### src/rtl/car_warning_pkg.sv
// Shared types and constants for the seat-belt/door warning sequencer.
// Holds the FSM state encoding, the safe reset levels of the debounced switches and the warning predicate.
package car_warning_pkg;

    typedef enum logic [1:0] {
        IDLE      = 2'd0,
        CH_ON     = 2'd1,
        CH_OFF    = 2'd2,
        LAMP_ONLY = 2'd3
    } warn_state_e;

    // Safe levels: door closed, belt buckled, ignition off -> no warning out of reset.
    localparam logic DOOR_RST_VAL = 1'b1;
    localparam logic BELT_RST_VAL = 1'b1;
    localparam logic IGN_RST_VAL  = 1'b0;

    function automatic logic warn_cond(input logic ign, input logic door, input logic belt);
        return ign & (~door | ~belt);
    endfunction

endpackage

### src/rtl/sw_debounce.sv
// Two-flop synchroniser followed by a consecutive-sample debouncer for one raw switch.
// The debounced level only follows the synchronised sample after DEB_CYCLES disagreeing cycles in a row.
module sw_debounce #(
    parameter int   DEB_CYCLES = 4,
    parameter logic RST_VAL    = 1'b0
) (
    input  logic i_clk,
    input  logic i_rst,
    input  logic i_raw,
    output logic o_deb
);

    localparam int             CW       = $clog2(DEB_CYCLES + 1);
    localparam logic [CW-1:0]  CNT_LAST = CW'(DEB_CYCLES - 1);

    logic          r_sync1;
    logic          r_sync2;
    logic          r_deb;
    logic [CW-1:0] r_cnt;

    // Synchroniser chain and debounce counter; any agreeing sample restarts the count.
    always_ff @(posedge i_clk or posedge i_rst) begin
        if (i_rst) begin
            r_sync1 <= RST_VAL;
            r_sync2 <= RST_VAL;
            r_deb   <= RST_VAL;
            r_cnt   <= {CW{1'b0}};
        end else begin
            r_sync1 <= i_raw;
            r_sync2 <= r_sync1;
            if (r_sync2 == r_deb) begin
                r_cnt <= {CW{1'b0}};
            end else if (r_cnt == CNT_LAST) begin
                r_deb <= r_sync2;
                r_cnt <= {CW{1'b0}};
            end else begin
                r_cnt <= r_cnt + CW'(1);
            end
        end
    end

    assign o_deb = r_deb;

endmodule

### src/rtl/car_warning_ctrl.sv
// Seat-belt/door warning sequencer: debounced switches feed a chime burst FSM that falls back to lamp-only.
// Warning drops back to IDLE the cycle after the condition clears, from any state.
module car_warning_ctrl
    import car_warning_pkg::*;
#(
    parameter int DEB_CYCLES   = 4,
    parameter int CHIME_ON     = 8,
    parameter int CHIME_OFF    = 8,
    parameter int CHIME_BURSTS = 6
) (
    input  logic                              Clk,
    input  logic                              Rst,
    input  logic                              DoorClose,
    input  logic                              Ignition,
    input  logic                              SeatBelt,
    output logic                              Chime,
    output logic                              Lamp,
    output logic                              Alarm,
    output logic [$clog2(CHIME_BURSTS+1)-1:0] BurstCnt
);

    localparam int             BW         = $clog2(CHIME_BURSTS + 1);
    localparam int             PH_MAX     = (CHIME_ON > CHIME_OFF) ? CHIME_ON : CHIME_OFF;
    localparam int             PW         = $clog2(PH_MAX + 1);
    localparam logic [PW-1:0]  ON_LAST    = PW'(CHIME_ON - 1);
    localparam logic [PW-1:0]  OFF_LAST   = PW'(CHIME_OFF - 1);
    localparam logic [BW-1:0]  BURST_LAST = BW'(CHIME_BURSTS);
    localparam logic [BW-1:0]  BURST_ONE  = BW'(1);

    logic          w_door_d;
    logic          w_ign_d;
    logic          w_belt_d;
    logic          w_warn;
    logic [1:0]    w_cause;
    logic          w_new_cause;
    warn_state_e   w_state_nxt;
    logic [PW-1:0] w_phase_nxt;
    logic [BW-1:0] w_burst_nxt;

    warn_state_e   r_state;
    logic [PW-1:0] r_phase;
    logic [BW-1:0] r_burst;
    logic [1:0]    r_cause_prev;
    logic          r_chime;
    logic          r_lamp;
    logic          r_alarm;

    sw_debounce #(.DEB_CYCLES(DEB_CYCLES), .RST_VAL(DOOR_RST_VAL)) u_deb_door (
        .i_clk (Clk),
        .i_rst (Rst),
        .i_raw (DoorClose),
        .o_deb (w_door_d)
    );

    sw_debounce #(.DEB_CYCLES(DEB_CYCLES), .RST_VAL(IGN_RST_VAL)) u_deb_ign (
        .i_clk (Clk),
        .i_rst (Rst),
        .i_raw (Ignition),
        .o_deb (w_ign_d)
    );

    sw_debounce #(.DEB_CYCLES(DEB_CYCLES), .RST_VAL(BELT_RST_VAL)) u_deb_belt (
        .i_clk (Clk),
        .i_rst (Rst),
        .i_raw (SeatBelt),
        .o_deb (w_belt_d)
    );

    assign w_warn      = warn_cond(w_ign_d, w_door_d, w_belt_d);
    assign w_cause     = {~w_door_d, ~w_belt_d} & {2{w_ign_d}};
    assign w_new_cause = |(w_cause & ~r_cause_prev);

    // Next-state, phase and burst counters; Warn=0 beats every other transition.
    always_comb begin
        w_state_nxt = r_state;
        w_phase_nxt = r_phase;
        w_burst_nxt = r_burst;
        case (r_state)
            IDLE: begin
                if (w_warn) begin
                    w_state_nxt = CH_ON;
                    w_phase_nxt = {PW{1'b0}};
                    w_burst_nxt = BURST_ONE;
                end else begin
                    w_phase_nxt = {PW{1'b0}};
                    w_burst_nxt = {BW{1'b0}};
                end
            end
            CH_ON: begin
                if (!w_warn) begin
                    w_state_nxt = IDLE;
                    w_phase_nxt = {PW{1'b0}};
                    w_burst_nxt = {BW{1'b0}};
                end else if (r_phase == ON_LAST) begin
                    w_state_nxt = CH_OFF;
                    w_phase_nxt = {PW{1'b0}};
                end else begin
                    w_phase_nxt = r_phase + PW'(1);
                end
            end
            CH_OFF: begin
                if (!w_warn) begin
                    w_state_nxt = IDLE;
                    w_phase_nxt = {PW{1'b0}};
                    w_burst_nxt = {BW{1'b0}};
                end else if (r_phase == OFF_LAST) begin
                    w_phase_nxt = {PW{1'b0}};
                    if (r_burst == BURST_LAST) begin
                        w_state_nxt = LAMP_ONLY;
                        w_burst_nxt = {BW{1'b0}};
                    end else begin
                        w_state_nxt = CH_ON;
                        w_burst_nxt = r_burst + BW'(1);
                    end
                end else begin
                    w_phase_nxt = r_phase + PW'(1);
                end
            end
            LAMP_ONLY: begin
                if (!w_warn) begin
                    w_state_nxt = IDLE;
                    w_phase_nxt = {PW{1'b0}};
                    w_burst_nxt = {BW{1'b0}};
                end else if (w_new_cause) begin
                    w_state_nxt = CH_ON;
                    w_phase_nxt = {PW{1'b0}};
                    w_burst_nxt = BURST_ONE;
                end else begin
                    w_phase_nxt = {PW{1'b0}};
                    w_burst_nxt = {BW{1'b0}};
                end
            end
            default: begin
                w_state_nxt = IDLE;
                w_phase_nxt = {PW{1'b0}};
                w_burst_nxt = {BW{1'b0}};
            end
        endcase
    end

    // State, counters and outputs; outputs are decoded from the next state so they track r_state exactly.
    always_ff @(posedge Clk or posedge Rst) begin
        if (Rst) begin
            r_state      <= IDLE;
            r_phase      <= {PW{1'b0}};
            r_burst      <= {BW{1'b0}};
            r_cause_prev <= 2'b00;
            r_chime      <= 1'b0;
            r_lamp       <= 1'b0;
            r_alarm      <= 1'b0;
        end else begin
            r_state      <= w_state_nxt;
            r_phase      <= w_phase_nxt;
            r_burst      <= w_burst_nxt;
            r_cause_prev <= w_cause;
            r_chime      <= (w_state_nxt == CH_ON);
            r_lamp       <= (w_state_nxt != IDLE);
            r_alarm      <= w_warn;
        end
    end

    assign Chime    = r_chime;
    assign Lamp     = r_lamp;
    assign Alarm    = r_alarm;
    assign BurstCnt = r_burst;

endmodule
### config.mk
export PLATFORM = asap7
export DESIGN_NAME = car_warning_ctrl
export DESIGN_NICKNAME = d
export VERILOG_FILES = /design/src/rtl/car_warning_pkg.sv /design/src/rtl/sw_debounce.sv /design/src/rtl/car_warning_ctrl.sv
export SDC_FILE = /design/constraint.sdc
export NUM_CORES = 1
export LEC_CHECK = 0
export ABC_CLOCK_PERIOD_IN_PS = 415
export BUFFER_PORTS_ARGS = -buffer_cell BUFx3_ASAP7_75t_R
export CAP_MARGIN = 20
export CORE_ASPECT_RATIO = 0.6
export CORE_MARGIN = 0.75
export CORE_UTILIZATION = 40
export CORNER = BC
export DETAILED_ROUTE_END_ITERATION = 8
export PLACE_DENSITY = 0.68
export SLEW_MARGIN = 20
export SYNTH_ARGS = -nofsm -noshare
export SYNTH_HDL_FRONTEND = slang
export SYNTH_HIERARCHICAL = 1
export SYNTH_MINIMUM_KEEP_SIZE = 0
export SYNTH_SLANG_ARGS = --single-unit
export TNS_END_PERCENT = 30
### constraint.sdc
# times in ps, capacitances in fF
create_clock -name Clk -period 415 [get_ports Clk]
set_input_delay 41.5 -clock Clk [delete_from_list [all_inputs] [get_ports Clk]]
set_output_delay 41.5 -clock Clk [all_outputs]
set_load 2 [all_outputs]
### asap7_excerpts/config.mk
# Some lines of asap7/config.mk
# A value set with ?= is a default, which the design's own settings replace.
export DONT_USE_CELLS          = *x1p*_ASAP7* *xp*_ASAP7*
export DONT_USE_CELLS          += SDF* ICG*
export IO_PLACER_H             ?= M4
export IO_PLACER_V             ?= M5
export PLACE_DENSITY ?= 0.60
export MIN_ROUTING_LAYER       ?= M2
export MIN_CLK_ROUTING_LAYER   ?= M4
export MAX_ROUTING_LAYER       ?= M7
### asap7_excerpts/tech.lef
# Some lines of asap7/lef/asap7_tech_1x_201209.lef
LAYER M2
  TYPE ROUTING ;
  DIRECTION HORIZONTAL ;
  WIDTH 0.018 ;
  PITCH 0.045 0.036 ;
END M2
LAYER M3
  TYPE ROUTING ;
  DIRECTION VERTICAL ;
  PITCH 0.036 ;
  WIDTH 0.018 ;
END M3
LAYER M4
  TYPE ROUTING ;
  DIRECTION HORIZONTAL ;
  PITCH 0.048 ;
  WIDTH 0.024 ;
END M4
LAYER M5
  TYPE ROUTING ;
  DIRECTION VERTICAL ;
  PITCH 0.048 ;
  WIDTH 0.024 ;
END M5
LAYER M6
  TYPE ROUTING ;
  DIRECTION HORIZONTAL ;
  PITCH 0.064 ;
  WIDTH 0.032 ;
END M6
LAYER M7
  TYPE ROUTING ;
  DIRECTION VERTICAL ;
  PITCH 0.064 ;
  WIDTH 0.032 ;
  TYPE ROUTING ;
  DIRECTION VERTICAL ;
END M7
# Some lines of asap7/lef/asap7sc7p5t_28_R_1x_220121a.lef
SITE asap7sc7p5t
  CLASS CORE ;
  SIZE 0.054 BY 0.270 ;
END asap7sc7p5t
### asap7_excerpts/setRC.tcl
# Some lines of asap7/setRC.tcl
# Resistance in kohm and capacitance in fF, per um of wire. Final timing uses extracted values instead.
set_layer_rc -layer M2 -resistance 4.62311E-02 -capacitance 1.84542E-01
set_layer_rc -layer M3 -resistance 3.63251E-02 -capacitance 1.53955E-01
set_layer_rc -layer M4 -resistance 2.03083E-02 -capacitance 1.89434E-01
set_layer_rc -layer M5 -resistance 1.93005E-02 -capacitance 1.71593E-01
set_layer_rc -layer M6 -resistance 1.18619E-02 -capacitance 1.76146E-01
set_layer_rc -layer M7 -resistance 1.25311E-02 -capacitance 1.47030E-01
set_wire_rc -signal -resistance 3.23151E-02 -capacitance 1.73323E-01
set_wire_rc -clock -resistance 5.13971E-02 -capacitance 1.44549E-01
### asap7_excerpts/cells.lib
/* Parts of the Liberty data used for synthesis and timing (excerpt, values as in the source). It
   holds, for a selection of cell families, the type with the most total area after synthesis (run
   1). Some cells of the worst setup path after layout (run 1) are included. Delay tables are given
   for some arcs of that path, cut to the rows and columns near its slews and loads. Units and
   nominal conditions, the same in each file, are given once. Other cells, attributes and tables are
   omitted. */
/* asap7/lib/NLDM/asap7sc7p5t_INVBUF_RVT_FF_nldm_220122.lib.gz */
library (asap7sc7p5t_INVBUF_RVT_FF_nldm_211120) {
  delay_model : table_lookup;
  capacitive_load_unit (1,ff);
  leakage_power_unit : "1pW";
  time_unit : "1ps";
  voltage_unit : "1V";
  input_threshold_pct_fall : 50;
  input_threshold_pct_rise : 50;
  nom_temperature : 0;
  nom_voltage : 0.77;
  output_threshold_pct_fall : 50;
  output_threshold_pct_rise : 50;
  slew_lower_threshold_pct_fall : 10;
  slew_lower_threshold_pct_rise : 10;
  slew_upper_threshold_pct_fall : 90;
  slew_upper_threshold_pct_rise : 90;
  operating_conditions (PVT_0P77V_0C) {
    process : 1;
    temperature : 0;
    voltage : 0.77;
  }
  lu_table_template (delay_template_7x7_x1) {
    variable_1 : input_net_transition;
    variable_2 : total_output_net_capacitance;
  }
  cell (BUFx3_ASAP7_75t_R) {
    area : 0.08748;
    pin (Y) {
      direction : output;
      function : "A";
      timing () {
        related_pin : "A";
        timing_sense : positive_unate;
        timing_type : combinational;
        cell_rise (delay_template_7x7_x1) {
          index_1 ("20, 40, 80");
          index_2 ("1.44, 2.88");
          values ( \
            "15.8255, 17.495", \
            "19.397, 21.1285", \
            "24.01, 25.8579" \
          );
        }
      }
    }
    pin (A) {
      direction : input;
      capacitance : 0.693513;
      rise_capacitance : 0.693366;
      fall_capacitance : 0.693513;
    }
  }
  cell (INVx1_ASAP7_75t_R) {
    area : 0.04374;
    pin (Y) {
      direction : output;
      function : "!A";
      timing () {
        related_pin : "A";
        timing_sense : negative_unate;
        timing_type : combinational;
        cell_rise (delay_template_7x7_x1) {
          index_1 ("20, 40, 80");
          index_2 ("0.72, 1.44, 2.88, 5.76");
          values ( \
            "8.68634, 11.5546, 16.0743, 23.6779", \
            "11.5826, 15.3862, 21.4407, 30.6086", \
            "15.5679, 20.7902, 28.861, 41.2033" \
          );
        }
      }
    }
    pin (A) {
      direction : input;
      capacitance : 0.683716;
      rise_capacitance : 0.683678;
      fall_capacitance : 0.683716;
    }
  }
}
/* asap7/lib/NLDM/asap7sc7p5t_SIMPLE_RVT_FF_nldm_211120.lib.gz */
library (asap7sc7p5t_SIMPLE_RVT_FF_nldm_250407) {
  cell (AND2x2_ASAP7_75t_R) {
    area : 0.08748;
    cell_leakage_power : 91.3895;
    leakage_power () {
      value : 91.3895;
    }
    pin (Y) {
      direction : output;
      function : "(A * B)";
    }
    pin (A) {
      direction : input;
      capacitance : 0.565527;
      rise_capacitance : 0.565527;
      fall_capacitance : 0.554236;
    }
    pin (B) {
      direction : input;
      capacitance : 0.577011;
      rise_capacitance : 0.576139;
      fall_capacitance : 0.577011;
    }
  }
  cell (XOR2x2_ASAP7_75t_R) {
    area : 0.16038;
    cell_leakage_power : 157.72;
    leakage_power () {
      value : 157.72;
    }
    pin (Y) {
      direction : output;
      function : "(A * !B) + (!A * B)";
    }
    pin (A) {
      direction : input;
      capacitance : 0.995826;
      rise_capacitance : 0.918719;
      fall_capacitance : 0.995826;
    }
    pin (B) {
      direction : input;
      capacitance : 1.08174;
      rise_capacitance : 1.08174;
      fall_capacitance : 1.0752;
    }
  }
}
/* asap7/lib/NLDM/asap7sc7p5t_SEQ_RVT_FF_nldm_220123.lib */
library (asap7sc7p5t_SEQ_RVT_FF_nldm_220123) {
  lu_table_template (delay_template_7x7) {
    variable_1 : input_net_transition;
    variable_2 : total_output_net_capacitance;
  }
  cell (DFFASRHQNx1_ASAP7_75t_R) {
    area : 0.37908;
    leakage_power () {
      value : 190.671;
    }
    pin (QN) {
      direction : output;
      function : "IQN";
      timing () {
        related_pin : "CLK";
        timing_sense : non_unate;
        timing_type : rising_edge;
        cell_fall (delay_template_7x7) {
          index_1 ("20, 40, 80");
          index_2 ("2.88, 5.76");
          values ( \
            "51.0991, 60.73", \
            "55.2367, 64.8754", \
            "60.7485, 70.3828" \
          );
        }
      }
    }
    pin (CLK) {
      direction : input;
      capacitance : 0.503152;
      rise_capacitance : 0.503152;
      fall_capacitance : 0.502958;
    }
    pin (D) {
      direction : input;
      capacitance : 0.623429;
      rise_capacitance : 0.623429;
      fall_capacitance : 0.620511;
    }
    pin (RESETN) {
      direction : input;
      capacitance : 0.802909;
      rise_capacitance : 0.802909;
      fall_capacitance : 0.800303;
    }
    pin (SETN) {
      direction : input;
      capacitance : 1.16446;
      rise_capacitance : 1.16211;
      fall_capacitance : 1.16446;
    }
    ff (IQN,IQNN) {
      clear : "!SETN";
      clocked_on : "CLK";
      next_state : "!D";
      preset : "!RESETN";
    }
  }
}
---- After elaboration in Yosys (flattened, before gate mapping) ----
Index checks and enable logic that the tools add are counted.
storage, ports and cells
  register bits ........................... 32
  bits in latches ......................... 0
  memories kept ........................... 0
  bits in read-only memories .............. 0
  bits in writable memories ............... 0
cells by class
  bitwise logic cells ..................... 10
  shifts and indexed selects .............. 0
  $lt $le $gt $ge ......................... 0
  div/mod/pow operators ................... 0
  add/sub/neg operators ................... 5
  mux-type cells .......................... 26
  equality and inequality tests ........... 14
  $mul .................................... 0
  reductions and logical operators ........ 9
operators with widths
  cell                                           count
  two-way mux 3 bit                              10
  two-way mux 2 bit                              8
  adder 3 x 1 -> 3 bit, second input constant    4
  one-hot mux 3 bit (4 select lines)             1
  == test 3 x 2 -> 1 bit, second input constant  3
  two-way mux 4 bit                              2
  one-hot mux 2 bit (4 select lines)             1
  one-hot mux 4 bit (2 select lines)             1
  AND reduction 2 bit                            4
  OR reduction 2 bit                             3
  NOT 1 bit                                      5
  adder 4 x 1 -> 4 bit, second input constant    1
  bitwise AND 2 bit                              2
  == test 2 x 1 -> 1 bit, second input constant  2
  == test 2 bit, second input constant           2
  == test 4 x 3 -> 1 bit, second input constant  1
  == test 1 bit                                  3
  == test 3 bit, second input constant           1
  two-way mux 1 bit                              3
  != test 3 bit, second input constant           1
  zero test 2 bit                                1
  != test 2 bit, second input constant           1
  NOT 2 bit                                      1
  nonzero test 2 bit                             1
  other kinds (2)                                2

---- Longest topological paths before layout ----
Gate-level depths: netlist (run 1).
  depth after elaboration ................. 8
  mapped depth ............................ 6

---- Hierarchy ----
The synthesis (run 1) kept the hierarchy.
by module, submodules not included
  module            times used  area each (um2)  cells an instance  seq. area each (um2)
  sw_debounce       3           3.485            20                 2.274
  car_warning_ctrl  1           10.337           68                 4.928

---- Worst setup path before layout (run 1) ----
Ideal clock, no wire load.
  kind .................................... register to register
  start point ............................. register r_state[1]
  end point ............................... register r_burst[2], in the netlist BurstCnt[2]
  setup slack ............................. 258.7 ps
  data arrival time ....................... 150.6 ps
  period minus slack after synthesis ...... 156.3 ps
  stages on the path, launching flop included .. 5
  cell sequence ........................... DFFASRHQNx1 -> INVx1 -> OA211x2 -> OR3x1 -> AO32x1
between the ends
  longest elaborated chain between the ends .. 3
  elaborated cells between the ends (all ways) .. 8
  classes of those cells .................. 5 x eq/ne; 1 x mux; 2 x reduce/logical
ends and longest elaborated chain
  item                                                             line                     text
  from (decl)                                                      car_warning_ctrl.sv:40   warn_state_e r_state;
  from (signal assigned)                                           car_warning_ctrl.sv:152  r_state <= w_state_nxt;
  == test 2 bit / == test 2 x 1 -> 1 bit (equally long branches)   car_warning_ctrl.sv:78   case (r_state)
  != test 3 bit (no line) / != test 2 bit (equally long branches)  n/a
  AND reduction 2 bit (no line)                                    n/a
  to (signal assigned)                                             car_warning_ctrl.sv:146  r_burst <= {BW{1'b0}};
  to (signal assigned)                                             car_warning_ctrl.sv:154  r_burst <= w_burst_nxt;
  to (decl)                                                        car_warning_ctrl.sv:42   logic [BW-1:0] r_burst;
Parallel ways exist; a longest one is shown, timed or not.
A chain may end at the register's enable or synchronous reset.

---- Worst setup path after layout (run 1) ----
  start point ............................. register r_burst[1], in the netlist BurstCnt[1]
  end point ............................... output port BurstCnt[1]
RTL lines
  item       line                    text
  to (decl)  car_warning_ctrl.sv:19  output logic [$clog2(CHIME_BURSTS+1)-1:0] BurstCnt
No word-level cell between the ends.

---- The excerpt's cells in the synthesized netlist (run 1) ----
instances and area
  cell              count  total area (um2)
  DFFASRHQNx1       31     11.751
  AND2x2            13     1.137
  XOR2x2            7      1.123
  INVx1             23     1.006
  other types (20)  54     5.774
  all cells         128    20.791

---- Slew, load and delay along the final worst setup path (run 1) ----
Extracted parasitics: loads include the wires, and delays are computed at the effective capacitance, not at the whole load.
start of the path
  kind .................................... register to output
  clock arrival at the launching flip-flop .. 36.7 ps
arcs
  cell         arc      edges       wire delay to the input (ps)  slew at the input (ps)  fanout  output load (fF)  arc delay (ps)  output arrival (ps)
  DFFASRHQNx1  CLK->QN  rise->fall  0.0                           21.4                    5       3.79              54.1            90.9
  INVx1        A->Y     fall->rise  0.3                           32.7                    3       2.27              17.0            108.2
  BUFx3        A->Y     rise->rise  0.1                           21.8                    1       2.10              16.9            125.2
end of the path
  data arrival time ....................... 125.3 ps
  required time ........................... 373.5 ps
  setup slack ............................. 248.2 ps

==> run metrics, run 1 <==
dominant cells by area after synthesis=DFFASRHQNx1 (57%), AND2x2 (5.5%), XOR2x2 (5.4%), INVx1 (4.8%), OA211x2 (3.9%); Mapped Cells=128; initial core utilization=41.45%; fin crit period=166.8 ps; RSZ-0062 raised after global routing=no; Final Setup Violations=0; fraction of layout cells with a size suffix above 1=32.57%; hold_ws=10.24 ps; Total Neg Setup Slack=0 ps; largest net degree at the start of global routing=14; M3 routed WL=128 microns; Max-slew headroom=74.17%; Netlist cell types=24; M2 wire length=122 microns; CTS resizes=0; fin. max-slew vios=0; Worst setup SP type=flop; Arr. time, crit path=125 ps; num rows=20; Hold-fix buffers, CTS=3; Crit. End Element=output pin; post-synthesis cell area=20.79 sq um; fin nets=179; list of most frequent post-synthesis cells=DFFASRHQNx1 (31), INVx1 (23), AND2x2 (13); Die X=10.81 microns; Lkg Pwr=10.92 nW; Yosys reg bits=31; RD Place Congestion=0.5550; H-tree level count=2; clock transition at the registers of the reported paths=21 ps; area grow syn2layout=19.99%; total wire length=279 microns; Post-DRT Antenna Nets=0; n_diodes=0; DP HPWL=207 microns; R2R Path Start=r_state[0]; clk buf depth=2; clk root buf=BUFx2; crit path from=BurstCnt[1]; Top Layer Used=M5; worst-path fanout max=5; clock sink total=31; Total GRT Usage=5.122%; flop-to-flop setup slack=249 ps; RR Endpoint=BurstCnt[0]; cts bufs inserted=5; # port buffers=10; setup bufs post-CTS=0; CTS tree=done; Max VDD drop=4.235 mV; Via density=5.684; count leader, synth=DFFASRHQNx1; worst hold path type=primary input to async pin; routed length per instance=1.298 microns; vias in the first global route=1156; core area=50.16 sq um; Tcrit/Tclk final=40.20%; first-pass GRT wire length=486 microns; Avg Cell Area, Syn=0.1624 sq um; f_max=5.995 GHz; max_cap viols=0; Final Hold Fails=0; ys flop type=DFFASRHQNx1; sequential fraction of the synthesis area=56.52%; M4 WL=21 microns; Yosys top cell area share=56.52%; CP Class=flop to output pin; initial drt markers=42; Die ar.=76.56 sq um; dominant cell type by area after synthesis=DFFASRHQNx1; DRC=0; Die Y=7.084 microns; worst skew pair latency=37 ps; I/O pins=11; Ys Warns=35; Setup Skew=2.863 ps; Initial DRT Pass Iterations=2; outcome=finished clean; vias=1222; PD cells=15370 nW/um^2; reg2reg path depth=4; Req. time, crit path=374 ps; Worst-Margin Slew=82.65 ps; asr flop ratio synth=100.0%; remaining global-route overflow=0
-- area by class of cell --
class,count,area [sq um]
clock buffer,8,0.7873
fill,270,25.21
inverter,24,1.064
multi-input combinational,68,7.727
sequential,31,11.75
tap,40,1.166
tie,31,1.356
timing repair buffer,13,1.094
-- power breakdown --
part / switching, mW / internal, mW / leakage [nW] / total (mW)
Clock: 0.0372 / 0.0408 / 0.565 / 0.0780
Sequential: 0.0293 / 0.132 / 3.42 / 0.161
Combinational: 0.0638 / 0.0807 / 6.93 / 0.144
-- worst max path at each step --
stage / slack (ps) / to
2_1_floorplan: 259 / BurstCnt[2]
3_3_place_gp: 253 / BurstCnt[1]
3_5_place_dp: 250 / BurstCnt[2]
4_1_cts: 248 / BurstCnt[1]
5_1_grt: 241 / BurstCnt[1]
6_report: 248 / BurstCnt[1]
-- metal layers --
metal	vias to the layer above	track usage (%)
M6	0	0
M1	475	-
M2	697	11.79
M7	-	0
M5	0	1.831
M3	40	9.391
M4	10	2.394
-- flip-flops by register name, summed over array words and instances (netlist names) --
name / cells
r_state: 2
u_deb_door/r_sync1: 1
u_deb_ign/r_sync2: 1
r_cause_prev: 2
u_deb_belt/r_cnt: 3
u_deb_belt/r_sync2: 1
u_deb_ign/r_cnt: 3
u_deb_belt/o_deb: 1
Lamp: 1
BurstCnt: 3
u_deb_door/r_cnt: 3
r_phase: 4
u_deb_ign/o_deb: 1
u_deb_belt/r_sync1: 1
u_deb_door/o_deb: 1
u_deb_ign/r_sync1: 1
u_deb_door/r_sync2: 1
Chime: 1
-- critical path, cell delays in order, from the launching register on --
cell and delay [ps]:
DFFASRHQNx1 54, INVx1 17, BUFx3 17
-- cells by family (layout without fill, tap and decap cells) --
logic type / after synthesis / in the layout / share of synthesized area (%)
flip-flops: 31 / 31 / 56.52
AND/OR/NAND/NOR: 37 / 37 / 16.69
AO/OA/AOI/OAI: 24 / 24 / 15.08
buffers and inverters: 25 / 45 / 5.470
other: 4 / 31 / 0.8415
XOR/XNOR: 7 / 7 / 5.400
-- metrics by stage --
step / setup WS, ps / area, sq um / instances / power (mW) / utilization, %
final: 248.2 / 24.95 / 215 / 0.3835 / 49.74
after floorplan: 258.7 / 21.97 / 155 / 0.2865 / -
after detailed placement: 250.0 / 23.94 / 204 / 0.3081 / 47.73
after CTS: 247.8 / 24.95 / 215 / 0.3852 / 49.74
after global placement: 252.9 / 23.94 / 204 / 0.3059 / 47.73
after global routing: 241.1 / 24.95 / 215 / 0.3991 / 49.74
-- cells in the final DEF, fill, tap and decap left out, types with 4 or more instances in the layout --
cell type,instances
DFFASRHQNx1,31
OA21x2,4
BUFx3,10
INVx1,23
BUFx2,9
AND3x1,7
NAND2x1,5
TIEHIx1,31
AND2x2,13
OA211x2,7
XOR2x2,7
Note: power is estimated with default switching activity, not from simulation.
==> run 2, diff against run 1 <==
ABC_AREA = 1   (was default)
ABC_CLOCK_PERIOD_IN_PS = 150   (was 415)
PLACE_DENSITY = 0.7   (was 0.68)
clock period = 150 ps   (was 415 ps; I/O delays follow)
==> run metrics, run 2 <==
Initial DRT Pass Iterations=2 (unchanged); vias=1448 (was 1222); dpl cells=260 (was 204); fraction of layout cells with a size suffix above 1=33.47% (was 32.57%); Crit. End Element=flop (was output pin); Req. time, crit path=173 ps (was 374 ps); filler instances=299 (was 270); CP max stage delay=48 ps (was 54 ps); worst-path fanout max=4 (was 5); ys flop type=DFFASRHQNx1 (unchanged); Max-slew headroom=73.37% (was 74.17%); DRC=0 (unchanged); # port buffers=10 (unchanged); sequential fraction of the synthesis area=50.69% (was 56.52%); CTS tree=done (unchanged); Post-Place Setup Slack=-6.100 ps (was 250.0 ps); worst setup margin=-5.626 ps (was 248.2 ps); I/O pins=11 (unchanged); Mapped Cells=164 (was 128); R2R Path Start=u_deb_ign/o_deb (was r_state[0]); count leader, synth=INVx1 (was DFFASRHQNx1); cts bufs inserted=5 (unchanged); Worst-Margin Slew=85.20 ps (was 82.65 ps); list of most frequent post-synthesis cells=INVx1 (40), DFFASRHQNx1 (31), NAND2x1 (23), NOR2x1 (19), OAI21x1 (8) (was DFFASRHQNx1 (31), INVx1 (23), AND2x2 (13)); Max VDD drop=12.69 mV (was 4.235 mV); clock transition at the registers of the reported paths=21 ps (about the same); H-tree level count=2 (unchanged); CP Class=flop to flop (was flop to output pin); RSZ-0062 raised after global routing=yes (was no); Ys Warns=35 (unchanged); Yosys reg bits=31 (unchanged); CP delay by family, top=flip-flops (unchanged); Die X=11.33 microns (was 10.81 microns); clk root buf=BUFx2 (unchanged); reg2reg path depth=8 (was 4); fin nets=246 (was 179); stages on the worst setup path=8 (was 2); most common cell after layout, fill and taps aside=INVx1; Buf/Inv on CP=3 (was 2); slowest CP cell=DFFASRHQNx1 (unchanged); failing checks=negative setup slack; Avg Cell Area, Syn=0.1414 sq um (was 0.1624 sq um); Post-DRT Antenna Nets=0 (unchanged); count of non-filler cells in the finished layout=284 (was 215); largest net degree at the start of global routing=14 (unchanged); Via density=5.099 (was 5.684); first-pass GRT wire length=581 microns (was 486 microns); total wire length=318 microns (was 279 microns); initial drt markers=22 (was 42); RD Place Congestion=0.5374 (was 0.5550); n_diodes=0 (unchanged); max_cap viols=0 (unchanged); core area=55.42 sq um (was 50.16 sq um); vias in the first global route=1360 (was 1156); clock sink total=31 (unchanged); initial core utilization=41.83% (was 41.45%); PD cells=38870 nW/um^2 (was 15370 nW/um^2); flop-to-flop setup slack=-6 ps (was 249 ps); Total GRT Usage=5.644% (was 5.122%); RR Endpoint=BurstCnt[0] (unchanged); Die Y=7.397 microns (was 7.084 microns); Top reg by flops=r_phase (unchanged); dominant cell type by area after synthesis=DFFASRHQNx1 (unchanged); Lkg Pwr=15.03 nW (was 10.92 nW); num rows=21 (was 20); Arr. time, crit path=179 ps (was 125 ps); asr flop ratio synth=100.0% (unchanged); fin crit period=155.6 ps; Yosys top cell area share=50.69% (was 56.52%); Netlist cell types=18 (was 24); dominant cells by area after synthesis=DFFASRHQNx1 (51%), NAND2x1 (8.7%), INVx1 (7.5%), NOR2x1 (7.2%), NAND3x1 (4.2%) (was DFFASRHQNx1 (57%), AND2x2 (5.5%), XOR2x2 (5.4%), INVx1 (4.8%), OA211x2 (3.9%)); f_max=6.426 GHz; Setup Skew=2.828 ps (was 2.863 ps); DP HPWL=247.2 microns (was 207 microns); worst hold path type=primary input to async pin (unchanged); area grow syn2layout=31.20% (was 19.99%); remaining global-route overflow=0 (unchanged); Final Hold Fails=0 (unchanged); fin. max-slew vios=0 (unchanged); Final Setup Violations=8 (was 0); worst skew pair latency=37 ps (about the same); commonest non-fill, non-tap cells in the layout=INVx1 (33), BUFx3 (32), DFFASRHQNx1 (31), TIEHIx1 (31), NAND2x1 (21) (was DFFASRHQNx1 (31), TIEHIx1 (31), INVx1 (23), AND2x2 (13), BUFx3 (10)); routed length per instance=1.120 microns (was 1.298 microns); Largest register FFs=4 (unchanged); Tcrit/Tclk final=103.8%; CP Cell Sequence=INVx2, INVx3, AOI21x1, BUFx3, NAND2x1, NOR2x1, OAI21x1, NAND2x2 (was INVx1, BUFx3); outcome=finished, violations left (was finished clean); Worst setup SP type=flop (unchanged); post-synthesis cell area=23.18 sq um (was 20.79 sq um); Die ar.=83.79 sq um (was 76.56 sq um); clk buf depth=2 (unchanged)
==> run 2: cell families after synthesis <==
kind of cell	count (synthesis)	synth area share (%)
AND/OR/NAND/NOR	60	26.73
flip-flops	31	50.69
AO/OA/AOI/OAI	18	8.742
buffers and inverters	45	8.931
other	4	0.7547
XOR/XNOR	6	4.151
==> run 2: worst reg2reg max path: stages (launching register included) <==
cell,delay (ps)
DFFASRHQNx1,48
INVx2,17
INVx3,9
AOI21x1,15
BUFx3,18
NAND2x1,7
NOR2x1,10
OAI21x1,11
NAND2x2,9
==> run 2: cell type report <==
type / instances / area, sq um / share of cell area, %
Clock buffer: 8 / 0.7873 / 2.589
Timing Repair Buffer: 44 / 3.747 / 12.32
Tie cell: 31 / 1.356 / 4.458
Inverter: 44 / 2.114 / 6.951
Sequential cell: 31 / 11.75 / 38.64
Multi-Input combinational cell: 84 / 9.433 / 31.02
Tap cell: 42 / 1.225 / 4.027
==> run 2: power breakdown <==
part           leakage (nW)  internal [mW]  switching, mW
Combinational          11.1          0.265          0.295
Clock                 0.565          0.113          0.103
Sequential             3.37          0.343         0.0631
Total                  15.0          0.721          0.461
==> run 2: layer usage <==
layer / track usage, % / share of wire (%) / routed length, microns / vias up
M1: - / - / - / 595
M2: 14.34 / 47 / 151 / 795
M3: 9.457 / 43 / 136 / 47
M4: 2.308 / 6.6 / 21 / 11
M5: 1.906 / 2.2 / 7 / 0
M6: 0 / 0 / 0 / 0
M7: 0 / 0 / 0 / -
==> run 2: worst max-delay path by stage <==
stage / from / end / slack, ps
floorplan: u_deb_ign/o_deb / r_phase[1] / -4
global placement: u_deb_belt/o_deb / r_phase[3] / -4
detailed placement: u_deb_ign/o_deb / r_phase[3] / -6
CTS: u_deb_belt/o_deb / BurstCnt[0] / -6
global route: u_deb_ign/o_deb / BurstCnt[0] / -11
finish: u_deb_ign/o_deb / BurstCnt[0] / -6
==> run 2: stage by stage <==
| step | setup TNS [ps] | hold WS (ps) | util, % | cell area (sq um) | total power, mW |
|---|---|---|---|---|---|
| finish | -13.70 | 6.856 | 54.88 | 30.41 | 1.182 |
| CTS | -11.90 | 6.185 | 54.59 | 30.25 | 1.179 |
| floorplan | -16.76 | 5.028 | - | 24.42 | 0.7773 |
| detailed placement | -22.51 | 15.22 | 50.57 | 28.02 | 0.9117 |
| global route | -62.11 | 6.321 | 54.88 | 30.41 | 1.234 |
| global placement | -12.85 | 15.22 | 50.57 | 28.02 | 0.9096 |
==> run 2: what timing repair did <==
| item | 4_1_cts | 5_1_grt |
|---|---|---|
| resized for setup | 5 | 2 |
| endpoints found under the setup margin | 10 | 10 |
| endpoints found under the hold margin | 34 | 0 |
| pin swaps | 5 | 3 |
| setup buffers | 4 | 1 |
| hold buffers | 11 | 0 |
